**config.mk**
```make
export PLATFORM = ihp-sg13g2
export DESIGN_NAME = max10_button_bank
export DESIGN_NICKNAME = d
export VERILOG_FILES = /design/src/rtl/max10_button_bank.sv
export SDC_FILE = /design/constraint.sdc
export NUM_CORES = 1
export LEC_CHECK = 0
export BUFFER_PORTS_ARGS = -buffer_cell sg13g2_buf_4
export CELL_PAD_IN_SITES_DETAIL_PLACEMENT = 2
export CELL_PAD_IN_SITES_GLOBAL_PLACEMENT = 2
export CORE_MARGIN = 25
export CORE_UTILIZATION = 43
export CTS_BUF_LIST = sg13g2_buf_4 sg13g2_buf_8
export CTS_CLUSTER_SIZE = 5
export DETAILED_ROUTE_END_ITERATION = 12
export GPL_TIMING_DRIVEN = 0
export PLACE_DENSITY_LB_ADDON = 0.1
export RECOVER_POWER = 50
export SYNTH_ARGS = -nofsm -noshare
export SYNTH_HDL_FRONTEND = slang
export SYNTH_SLANG_ARGS = --single-unit
```
**constraint.sdc**
```tcl
create_clock -name clk -period 2.05 [get_ports clk]
set_input_delay 0.205 -clock clk [delete_from_list [all_inputs] [get_ports clk]]
set_output_delay 0.205 -clock clk [all_outputs]
set_load 0.02 [all_outputs]
```
**src/rtl/max10_button_bank.sv**
```systemverilog
// Serial button/LED bank for the MAX10 companion chip: time-slotted sync/rx/tx
// framing, per-channel debounce with hysteresis, and edge pulses.
module max10_button_bank #(
    parameter int         CLK_SHIFT      = 1,
    parameter int         PERIOD         = 80,
    parameter int         NUM_BUTTONS    = 4,
    parameter int         DEBOUNCE       = 2,
    parameter logic [7:0] FIRST_SLOT     = 8'h61,
    parameter int         SLOT_STEP      = 2,
    parameter logic [7:0] LED_FIRST_SLOT = 8'h21
) (
    input  logic                   clk,
    input  logic                   reset,
    output logic                   rx,
    input  logic                   tx,
    output logic                   sync,
    input  logic [NUM_BUTTONS-1:0] led,
    output logic [NUM_BUTTONS-1:0] buttons,
    output logic [NUM_BUTTONS-1:0] pressed,
    output logic [NUM_BUTTONS-1:0] released,
    output logic                   link_err
);

    localparam logic [7:0] LAST_SLOT = 8'(2 * PERIOD - 1);
    localparam logic [7:0] END_SLOT  = 8'd128;

    if (CLK_SHIFT < 1 || PERIOD < 65 || PERIOD > 128 ||
        NUM_BUTTONS < 1 || NUM_BUTTONS > 16 || DEBOUNCE < 2 ||
        int'(FIRST_SLOT) + (NUM_BUTTONS - 1) * SLOT_STEP >= 128 ||
        int'(LED_FIRST_SLOT) + (NUM_BUTTONS - 1) * SLOT_STEP >= 128) begin : g_param_err
        $error("max10_button_bank: illegal parameter combination");
    end

    logic [CLK_SHIFT-1:0]   presc_q, presc_d;
    logic [7:0]             cnt_q, cnt_d;
    logic                   sync_q, sync_d;
    logic                   rx_q, rx_d;
    logic                   seen0_q, seen0_d;
    logic                   seen1_q, seen1_d;
    logic                   link_err_q, link_err_d;
    logic                   tick;
    logic                   frame_end;
    logic                   frame_ok;
    logic [NUM_BUTTONS-1:0] led_hit;

    assign tick      = &presc_q;
    assign frame_end = tick && (cnt_q == END_SLOT);
    assign frame_ok  = seen0_q & seen1_q;

    always_comb begin
        presc_d    = presc_q + 1'b1;
        cnt_d      = cnt_q;
        sync_d     = sync_q;
        rx_d       = rx_q;
        seen0_d    = seen0_q;
        seen1_d    = seen1_q;
        link_err_d = link_err_q;
        if (tick) begin
            cnt_d  = (cnt_q == LAST_SLOT) ? 8'd0 : cnt_q + 8'd1;
            sync_d = cnt_q[0] & ~cnt_q[7];
            rx_d   = |led_hit;
            // Frame end is an even slot, so it never overlaps the odd-slot line monitor.
            if (frame_end) begin
                seen0_d    = 1'b0;
                seen1_d    = 1'b0;
                link_err_d = ~frame_ok;
            end else if (cnt_q[0]) begin
                seen0_d = seen0_q | ~tx;
                seen1_d = seen1_q | tx;
            end
        end
    end

    always_ff @(posedge clk or posedge reset) begin
        if (reset) begin
            presc_q    <= '0;
            cnt_q      <= '0;
            sync_q     <= 1'b0;
            rx_q       <= 1'b0;
            seen0_q    <= 1'b0;
            seen1_q    <= 1'b0;
            link_err_q <= 1'b0;
        end else begin
            presc_q    <= presc_d;
            cnt_q      <= cnt_d;
            sync_q     <= sync_d;
            rx_q       <= rx_d;
            seen0_q    <= seen0_d;
            seen1_q    <= seen1_d;
            link_err_q <= link_err_d;
        end
    end

    assign rx       = rx_q;
    assign sync     = sync_q;
    assign link_err = link_err_q;

    for (genvar gi = 0; gi < NUM_BUTTONS; gi++) begin : g_chan
        localparam logic [7:0] BTN_SLOT = 8'(int'(FIRST_SLOT) + gi * SLOT_STEP);
        localparam logic [7:0] LED_SLOT = 8'(int'(LED_FIRST_SLOT) + gi * SLOT_STEP);

        logic                raw_q, raw_d;
        logic [DEBOUNCE-1:0] shift_q, shift_d;
        logic                btn_q, btn_d;
        logic                pressed_q, released_q;

        assign led_hit[gi] = (cnt_q == LED_SLOT) & led[gi];

        always_comb begin
            raw_d   = raw_q;
            shift_d = shift_q;
            btn_d   = btn_q;
            if (tick && cnt_q == BTN_SLOT) begin
                raw_d = ~tx;
            end
            // A stuck frame counts as "released" so a dead link eventually drops the button.
            if (frame_end) begin
                shift_d = {shift_q[DEBOUNCE-2:0], raw_q & frame_ok};
            end
            if (&shift_q) begin
                btn_d = 1'b1;
            end else if (~|shift_q) begin
                btn_d = 1'b0;
            end
        end

        always_ff @(posedge clk or posedge reset) begin
            if (reset) begin
                raw_q      <= 1'b0;
                shift_q    <= '0;
                btn_q      <= 1'b0;
                pressed_q  <= 1'b0;
                released_q <= 1'b0;
            end else begin
                raw_q      <= raw_d;
                shift_q    <= shift_d;
                btn_q      <= btn_d;
                pressed_q  <= btn_d & ~btn_q;
                released_q <= ~btn_d & btn_q;
            end
        end

        assign buttons[gi]  = btn_q;
        assign pressed[gi]  = pressed_q;
        assign released[gi] = released_q;
    end

endmodule
```
# Word level (Yosys, flattened, before mapping)
# Cells that the tools add are included.
[classes] shift=0 n_bitwise=31 muxes=13 n_lt_le_gt_ge=0 n_reduce_logical=17 addsub=2 n_eq_ne=10 div=0 mul=0
[ops] cell="$eq A8 B6 Y1 const B" n=4
[ops] cell="$eq A8 B7 Y1 const B" n=4
[ops] cell="$and A1 B1 Y1" n=18
[ops] cell="$eq A8 B8 Y1 const B" n=2
[ops] cell="$mux W1" n=12
[ops] cell="$reduce_and A2 Y1" n=6
[ops] cell="$not A1 Y1" n=11
[ops] cell="$add A8 B1 Y8 const B" n=1
[ops] cell="$mux W8" n=1
[ops] cell="$reduce_or A2 Y1" n=4
[ops] cell="$logic_and A1 B1 Y1" n=5
[ops] cell="$reduce_or A4 Y1" n=1
[ops] cell="$or A1 B1 Y1" n=2
[ops] cell="$reduce_bool A2 Y1" n=1
[ops] cell="$add A1 B1 Y1 const B" n=1
[totals] regBits=38 wordCells=100 inputBits=7 memories=0 mem_bits_rw=0 output_inout_bits=15 romBits=0 latchBits=0

# Depth between registers and ports, before layout
# Gate-level depths: netlist (run 1).
[depth] word_depth=5 mapped_depth=6 depth_no_buf=4

# Worst setup path before layout (run 1)
# No wires, ideal clock.
[synth_path] kind="register -> register" from="reg presc_q" to="reg g_chan[0].raw_q" setup_time_ns=0.122 stages_incl_launch_ff=5 arrival_time_ns=0.863 n_path_buf=0 period_less_slack_ns=0.984 required_time_ns=1.928 path_slack_ns=1.066 path_cell_list="dfrbpq_1 -> nor2b_2 -> nand4_1 -> nor3_1 -> mux2_1"
[synth_between] elab_chain_len=1
[synth_rtl] item="start: declaration" line="34" source="logic [CLK_SHIFT-1:0] presc_q, presc_d;"
[synth_rtl] item="start signal: assignment" line="84" source="presc_q <= presc_d;"
[synth_rtl] item="$logic_and A1 B1 Y1" line="113" source="if (tick && cnt_q == BTN_SLOT) begin"
[synth_rtl] item="end signal: assignment" line="135" source="raw_q <= raw_d;"
[synth_rtl] item="end: declaration" line="102" source="logic raw_q, raw_d;"
# Every way passes these cells.
# A chain may end at the register's enable or synchronous reset.

# Final worst setup path (run 1)
[layout_path] from="reg cnt_q[1]" to="reg g_chan[2].shift_q[1]"
[layout_between] elab_chain_len=2
[layout_rtl] item="start: declaration" line="35" source="logic [7:0] cnt_q, cnt_d;"
[layout_rtl] item="start signal: assignment" line="85" source="cnt_q <= cnt_d;"
[layout_rtl] item="$eq A8 B8 Y1" line="47" source="assign frame_end = tick && (cnt_q == END_SLOT);"
[layout_rtl] item="$logic_and A1 B1 Y1" line="47"
[layout_rtl] item="end signal: assignment" line="136" source="shift_q <= shift_d;"
[layout_rtl] item="end: declaration" line="103" source="logic [DEBOUNCE-1:0] shift_q, shift_d;"
# Every way passes these cells.

==> results of run 1 <==
==> routing by layer <==
layer,global-route usage [%],vias up
Metal5,0,-
Metal4,0,0
Metal1,-,639
Metal3,6.18,6
Metal2,12.3,517
==> layout by cell type, fill, tap and decap left out, types with 2 or more instances in the layout <==
| cell | n |
|---|---|
| nand3_1 | 2 |
| nor3_1 | 9 |
| a21oi_1 | 9 |
| and3_1 | 4 |
| mux2_1 | 6 |
| buf_8 | 2 |
| nor2b_1 | 2 |
| buf_4 | 29 |
| nand2_1 | 19 |
| a21o_1 | 2 |
| nor2_1 | 5 |
| nand4_1 | 5 |
| inv_1 | 17 |
| o21ai_1 | 13 |
| and2_1 | 4 |
| buf_1 | 23 |
| dfrbpq_1 | 38 |
| xnor2_1 | 5 |
==> power breakdown <==
| group | total [mW] | internal (mW) | switching [mW] |
|---|---|---|---|
| clock | 0.330 | 0.164 | 0.166 |
| sequential | 0.985 | 0.985 | 0.00000360 |
| combinational | 0.0205 | 0.00770 | 0.0128 |
==> Yosys cell counts, drive strengths merged <==
master   n
inv     15
nand4    5
nand2   19
and2     4
nor2b    3
xnor2    5
nand3    2
nand3b   1
a22oi    1
and3     4
mux2     6
buf     16
xor2     1
a21oi    9
o21ai   13
nor2     5
nand2b   1
nor3     9
and4     1
dfrbpq  38
a21o     2
==> flip-flops by register name (all words and copies together), names as in the netlist, 4 cells and up <==
name               cells
cnt_q                  8
g_chan.shift_q         8
g_chan.btn_q           4
g_chan.released_q      4
g_chan.pressed_q       4
g_chan.raw_q           4
==> cell type report <==
class | count | share of cell area (%)
inverters | 15 | 2.31
clock buffers | 9 | 3.70
multi-input cells | 91 | 25.9
plain buffers | 16 | 4.27
repair buffers | 31 | 10.7
clock inverters | 2 | 0.309
flip-flops and latches | 38 | 52.8
==> worst max-delay path by stage <==
stage | from | endpoint | slack (ns) | cells after the start
floorplan | reset | cnt_q[0] | 0.98 | 1
CTS | cnt_q[1] | g_chan[0].shift_q[1] | 0.74 | 8
detailed placement | cnt_q[1] | g_chan[3].shift_q[1] | 0.77 | 7
global placement | reset | g_chan[3].released_q | 0.68 | 2
finish | cnt_q[1] | g_chan[2].shift_q[1] | 0.76 | 7
global route | cnt_q[1] | g_chan[2].shift_q[1] | 0.64 | 7
==> critical path, cell delays in order, from the launching register on <==
cell	delay (ns)
dfrbpq_1	0.18
buf_8	0.08
buf_1	0.13
nor3_1	0.15
nand4_1	0.17
buf_2	0.13
buf_1	0.17
o21ai_1	0.14
==> cell families (layout without fill, tap and decap cells) <==
| kind of cell | count (synthesis) | count (layout) | synth area share, % |
|---|---|---|---|
| AO/OA/AOI/OAI | 25 | 25 | 7.84 |
| XOR/XNOR | 6 | 6 | 2.90 |
| buffers and inverters | 31 | 73 | 7.72 |
| flip-flops | 38 | 38 | 61.9 |
| multiplexers | 6 | 6 | 3.62 |
| AND/OR/NAND/NOR | 54 | 54 | 16.0 |
==> results.py, run 1 <==
metrics = {
    "timing": {
        "tightest_slew_ns": 0.249,
        "hold_ws_ns": 0.233,
        "period_share_pct": 63.1,
        "fin_ws_ns": 0.756,
        "finalCriticalPeriod_ns": 1.29,
        "slew_headroom_pct": 90.1,
        "rsz0062_at_grt": "no",
        "hold_viol": 0,
        "fin_skew_ns": 0.00562,
        "fin_setup_tns_ns": 0,
        "setup_viol": 0,
        "slew_viol_final": 0,
        "fmax_ghz": 0.773,
        "fanout_violations": 0,
    },
    "hold_path": {
        "hold-path-cell-count": 4,
        "hold_path_end": "seen0_q",
        "worstHoldStart": "tx",
        "hold_path.class": "input port to register",
    },
    "die": {
        "start_util_pct": 45.6,
        "die_w_um": 134,
        "die_h_um": 134,
        "nWellTaps": 0,
        "die_area_um2": 17900,
        "io_pins": 22,
        "rows": 21,
        "core_um2": 6590,
    },
    "routing": {
        "viasPerCell": 5.75,
        "wl_metal2_um": 3170,
        "metal4_length_um": 25,
        "highest_layer": "Metal4",
        "first_pass_iters": 4,
        "dr_wl_metal3_um": 2100,
        "drt_iter0_markers": 63,
        "drt_wl_total_um": 5290,
        "postRouteAntennaNets": 0,
        "drc": 0,
        "wire_per_inst_um": 26.2,
        "vias": 1162,
    },
    "yosys": {
        "syn_area_um2": 3010,
        "syn_avg_cell_area_um2": 18.8,
        "synth.distinct_cells": 24,
        "seq_area_frac_synth_pct": 61.9,
        "syn_nets": 167,
        "yosysTopAreaCell": "dfrbpq_1",
        "yosys_warnings": 1,
        "synth_top_area_share_pct": 61.9,
        "synth_cells": 160,
        "synth_area_leaders": "dfrbpq_1, nand2_1, o21ai_1",
        "synth-seq-cells": 38,
    },
    "cts": {
        "cts_made_buffers": 9,
        "cts.htree.levels": 3,
        "cts_hold_buffers": 0,
        "cts_setup_buffers": 0,
        "cts_tree": "done",
        "clockBufferDepth": 2,
        "post_cts_resized": 0,
        "clock_latency_ns": 0.23,
        "clock_sinks": 38,
        "clkTransAtPathRegs_ns": 0.04,
        "root_buffer": "buf_4",
    },
    "flow_run": {
        "drv_cap": 0,
    },
    "power": {
        "vdd_drop_max_mv": 3.32,
        "p_leak_nw": 209,
        "p_per_area_nw_per_um2": 379,
        "power_mw": 1.34,
    },
    "cells_and_area": {
        "antenna_cells": 0,
        "final_util_pct": 53.5,
        "multi_input_area_um2": 914,
        "final-instance-count-excl-fill": 202,
        "layout-drive-gt1-share_pct": 16.3,
        "nets": 209,
        "area_delta_synth_final_pct": 17.2,
        "fill_cells": 392,
        "regArea_um2": 1860,
        "stdcell_area_um2": 3530,
    },
    "place": {
        "place_congestion": 0.495,
        "dp_hpwl_um": 4160,
        "postPlaceCellArea_um2": 3390,
        "pre_cts_ws_ns": 0.768,
        "numPortBuffers": 21,
        "dp_cells": 191,
    },
    "worst_setup_path": {
        "r2r_end": "g_chan[2].shift_q[1]",
        "reg2reg_depth": 7,
        "reg2reg_from": "cnt_q[1]",
        "crit_arrival_ns": 1.38,
        "start_kind": "register",
        "rrSetupSlack_ns": 0.76,
        "critPathRequiredTime_ns": 2.13,
        "path_class": "register to register",
        "crit_path_max_fanout": 8,
        "cp-end-kind": "register",
    },
    "global_routing": {
        "grt_max_degree": 9,
        "grt_util_all_layers_pct": 4.45,
        "grt_pass1_vias": 1334,
        "grt_pass1_wl_um": 8710,
        "antenna_found_initial": 0,
        "grt-ovfl-total": 0,
    },
    "status": {
        "status": "complete, no violations",
    },
}
(Power assumes the default switching activity.)
==> run 2, diff against run 1 <==
--- a/config.mk
+++ b/config.mk
@@ -5,11 +5,12 @@
 export SDC_FILE = /design/constraint.sdc
 export NUM_CORES = 1
 export LEC_CHECK = 0
+export ABC_AREA = 1
 export BUFFER_PORTS_ARGS = -buffer_cell sg13g2_buf_4
 export CELL_PAD_IN_SITES_DETAIL_PLACEMENT = 2
 export CELL_PAD_IN_SITES_GLOBAL_PLACEMENT = 2
 export CORE_MARGIN = 25
-export CORE_UTILIZATION = 43
+export CORE_UTILIZATION = 38
 export CTS_BUF_LIST = sg13g2_buf_4 sg13g2_buf_8
 export CTS_CLUSTER_SIZE = 5
 export DETAILED_ROUTE_END_ITERATION = 12
==> constraint.sdc (replaced) <==
create_clock -name clk -period 1.3 [get_ports clk]
set_input_delay 0.13 -clock clk [delete_from_list [all_inputs] [get_ports clk]]
set_output_delay 0.13 -clock clk [all_outputs]
set_load 0.02 [all_outputs]
==> run 2 against run 1 <==
  * Final cell count is 20% higher
  * Non-clock buffer count shrank 5
  * Via count rose by 15%
  * Utilization decreased by 8.3 points
  * Sequential cell count is the same
  * Clock power rose by 56%
  * Combinational power increased by 62%
==> results.py, run 2 <==
metrics = {
    "worst_setup_path": {
        "crit_family": "simple AND/OR/NAND/NOR gates",
        "cp-end-kind": "register",
        "startpoint": "cnt_q[0]",
        "start_kind": "register",
        "worst-path-buf-inv": 1,
        "path_class": "register to register",
        "rrSetupSlack_ns": 0.20,
        "reg2reg_depth": 6,
        "critPathRequiredTime_ns": 1.40,
        "reg2reg_from": "cnt_q[0]",
        "slowest_delay_ns": 0.28,
        "crit_chain": "nand2_1 > inv_1 > nand2_1 > nor2_1 > a21oi_1 > nor2_1",
        "critical_path.slowest_cell": "dfrbpq_1",
        "crit_arrival_ns": 1.20,
        "crit_path_max_fanout": 7,
        "crit_cells": 6,
    },
    "place": {
        "numPortBuffers": 21,
        "dp_hpwl_um": 4830,
        "postPlaceCellArea_um2": 3500,
        "place_congestion": 0.501,
        "dp_cells": 229,
    },
    "yosys": {
        "synth_commonest_cells": "dfrbpq_1, nand2_1, inv_1",
        "syn_area_um2": 3150,
        "syn_avg_cell_area_um2": 15.7,
        "syn_nets": 208,
        "synth_area_leaders": "dfrbpq_1, nand2_1, inv_1",
        "synth_top_area_share_pct": 59.1,
        "yosysTopAreaCell": "dfrbpq_1",
        "synth.distinct_cells": 19,
        "yosys_warnings": 1,
        "synth_flop_cell": "dfrbpq_1",
        "seq_area_frac_synth_pct": 59.1,
        "synth-seq-cells": 38,
        "synth_cells": 201,
    },
    "cells_and_area": {
        "nets": 249,
        "top_regs": "cnt_q x8, g_chan.shift_q x8",
        "final-instance-count-excl-fill": 242,
        "final_util_pct": 45.3,
        "fill_cells": 519,
        "final_cell_mix": "nand2_1, dfrbpq_1, buf_1",
        "layout-drive-gt1-share_pct": 7.44,
        "antenna_cells": 0,
        "stdcell_area_um2": 3550,
        "area_delta_synth_final_pct": 12.8,
    },
    "global_routing": {
        "grt_pass1_wl_um": 10000,
        "grt_util_all_layers_pct": 4.61,
        "antenna_found_initial": 0,
        "grt-ovfl-total": 0,
        "grt_pass1_vias": 1456,
        "grt_max_degree": 9,
    },
    "timing": {
        "period_share_pct": 84.9,
        "rsz0062_at_grt": "no",
        "slew_headroom_pct": 85.4,
        "fin_skew_ns": 0.00439,
        "slew_viol_final": 0,
        "finalCriticalPeriod_ns": 1.10,
        "hold_ws_ns": 0.130,
        "fmax_ghz": 0.906,
        "fanout_violations": 0,
        "tightest_slew_ns": 0.366,
        "hold_viol": 0,
        "setup_viol": 0,
    },
    "cts": {
        "root_buffer": "buf_4",
        "cts_hold_buffers": 0,
        "clockBufferDepth": 2,
        "clkTransAtPathRegs_ns": 0.04,
        "cts_tree": "done",
        "clock_latency_ns": 0.22,
        "post_cts_resized": 0,
        "cts_made_buffers": 9,
        "cts.htree.levels": 3,
        "clock_sinks": 38,
    },
    "routing": {
        "viasPerCell": 5.53,
        "drt_wl_total_um": 6150,
        "postRouteAntennaNets": 0,
        "first_pass_iters": 4,
        "vias": 1339,
        "drc": 0,
        "drt_iter0_markers": 102,
        "wire_per_inst_um": 25.4,
    },
    "die": {
        "start_util_pct": 40.1,
        "io_pins": 22,
        "die_w_um": 141,
        "nWellTaps": 0,
        "die_area_um2": 19900,
        "die_h_um": 141,
        "rows": 23,
        "core_um2": 7850,
    },
    "power": {
        "power_mw": 2.08,
        "seq_power_share_pct": 73.7,
        "p_switching_mw": 0.278,
        "intPower_mw": 1.81,
        "swShare_pct": 13.3,
        "vdd_drop_max_mv": 8.44,
        "clockPowerShare_pct": 24.7,
        "pwr-share-comb_pct": 1.6,
        "p_leak_nw": 276,
        "p_per_area_nw_per_um2": 587,
    },
    "flow_run": {
        "drv_cap": 0,
    },
    "status": {
        "status": "complete, no violations",
    },
    "hold_path": {
        "worstHoldStart": "tx",
        "hold-path-cell-count": 3,
        "hold_path.class": "input port to register",
    },
}
## run 2: through the flow
step	TNS (ns)	setup slack (ns)
6_report	0	0.196
5_1_grt	0	0.0920
4_1_cts	0	0.203
3_5_place_dp	-0.0451	-0.0180
3_3_place_gp	0	0.0202
2_1_floorplan	0	0.301
## run 2: worst min-delay path: cells and delay by family
family / cells / cell delay (ns)
AO/OA/AOI/OAI: 1 / 0.09
AND/OR/NAND/NOR: 1 / 0.04
buffers and inverters: 1 / 0.06
## run 2: kinds of logic (layout without fill, tap and decap cells)
logic type | count (synthesis) | after routing | share of synthesized area (%)
AOI/OAI and AO/OA | 19 | 19 | 5.48
and+or+nand+nor | 94 | 94 | 24.4
DFF | 38 | 38 | 59.1
buffers and inverters | 45 | 86 | 8.70
xor gates and xnor gates | 5 | 5 | 2.31
## run 2: final cells by class
class | count | area [um2] | area share, %
clock buffers | 9 | 131 | 3.68
inverters | 33 | 187 | 5.26
repair buffers | 30 | 261 | 7.36
flip-flops and latches | 38 | 1860 | 52.4
clock inverters | 2 | 10.9 | 0.307
multi-input cells | 118 | 1010 | 28.5
plain buffers | 12 | 87.1 | 2.45
## run 2: repair_timing
item / 4_1_cts / 5_1_grt
setup buffers: 2 / 0
endpoints found under the hold margin: 0 / 0
endpoints found under the setup margin: 8 / 0
## run 2: worst paths after layout
check	to
worst min-delay path	seen1_q
min in group asynchronous	g_chan[2].shift_q[0]
worst max-delay path	cnt_q[4]
worst max register to register	cnt_q[4]
worst min register to register	g_chan[0].pressed_q
max in group asynchronous	cnt_q[6]
## run 2: power by group through the flow
stage          Sequential, mW  Clock (mW)  Combinational (mW)
2_1_floorplan            1.55           0              0.0134
6_report                 1.54       0.515              0.0332
3_5_place_dp             1.55           0              0.0341
3_3_place_gp             1.55           0              0.0268
4_1_cts                  1.53       0.536              0.0344
5_1_grt                  1.53       0.583              0.0369
## run 2: layer usage
| metal | global-route usage [%] | routed length [um] |
|---|---|---|
| Metal2 | 13.6 | 3800 |
| Metal3 | 5.80 | 2270 |
| Metal4 | 0 | 72 |
| Metal5 | 0 | 0 |
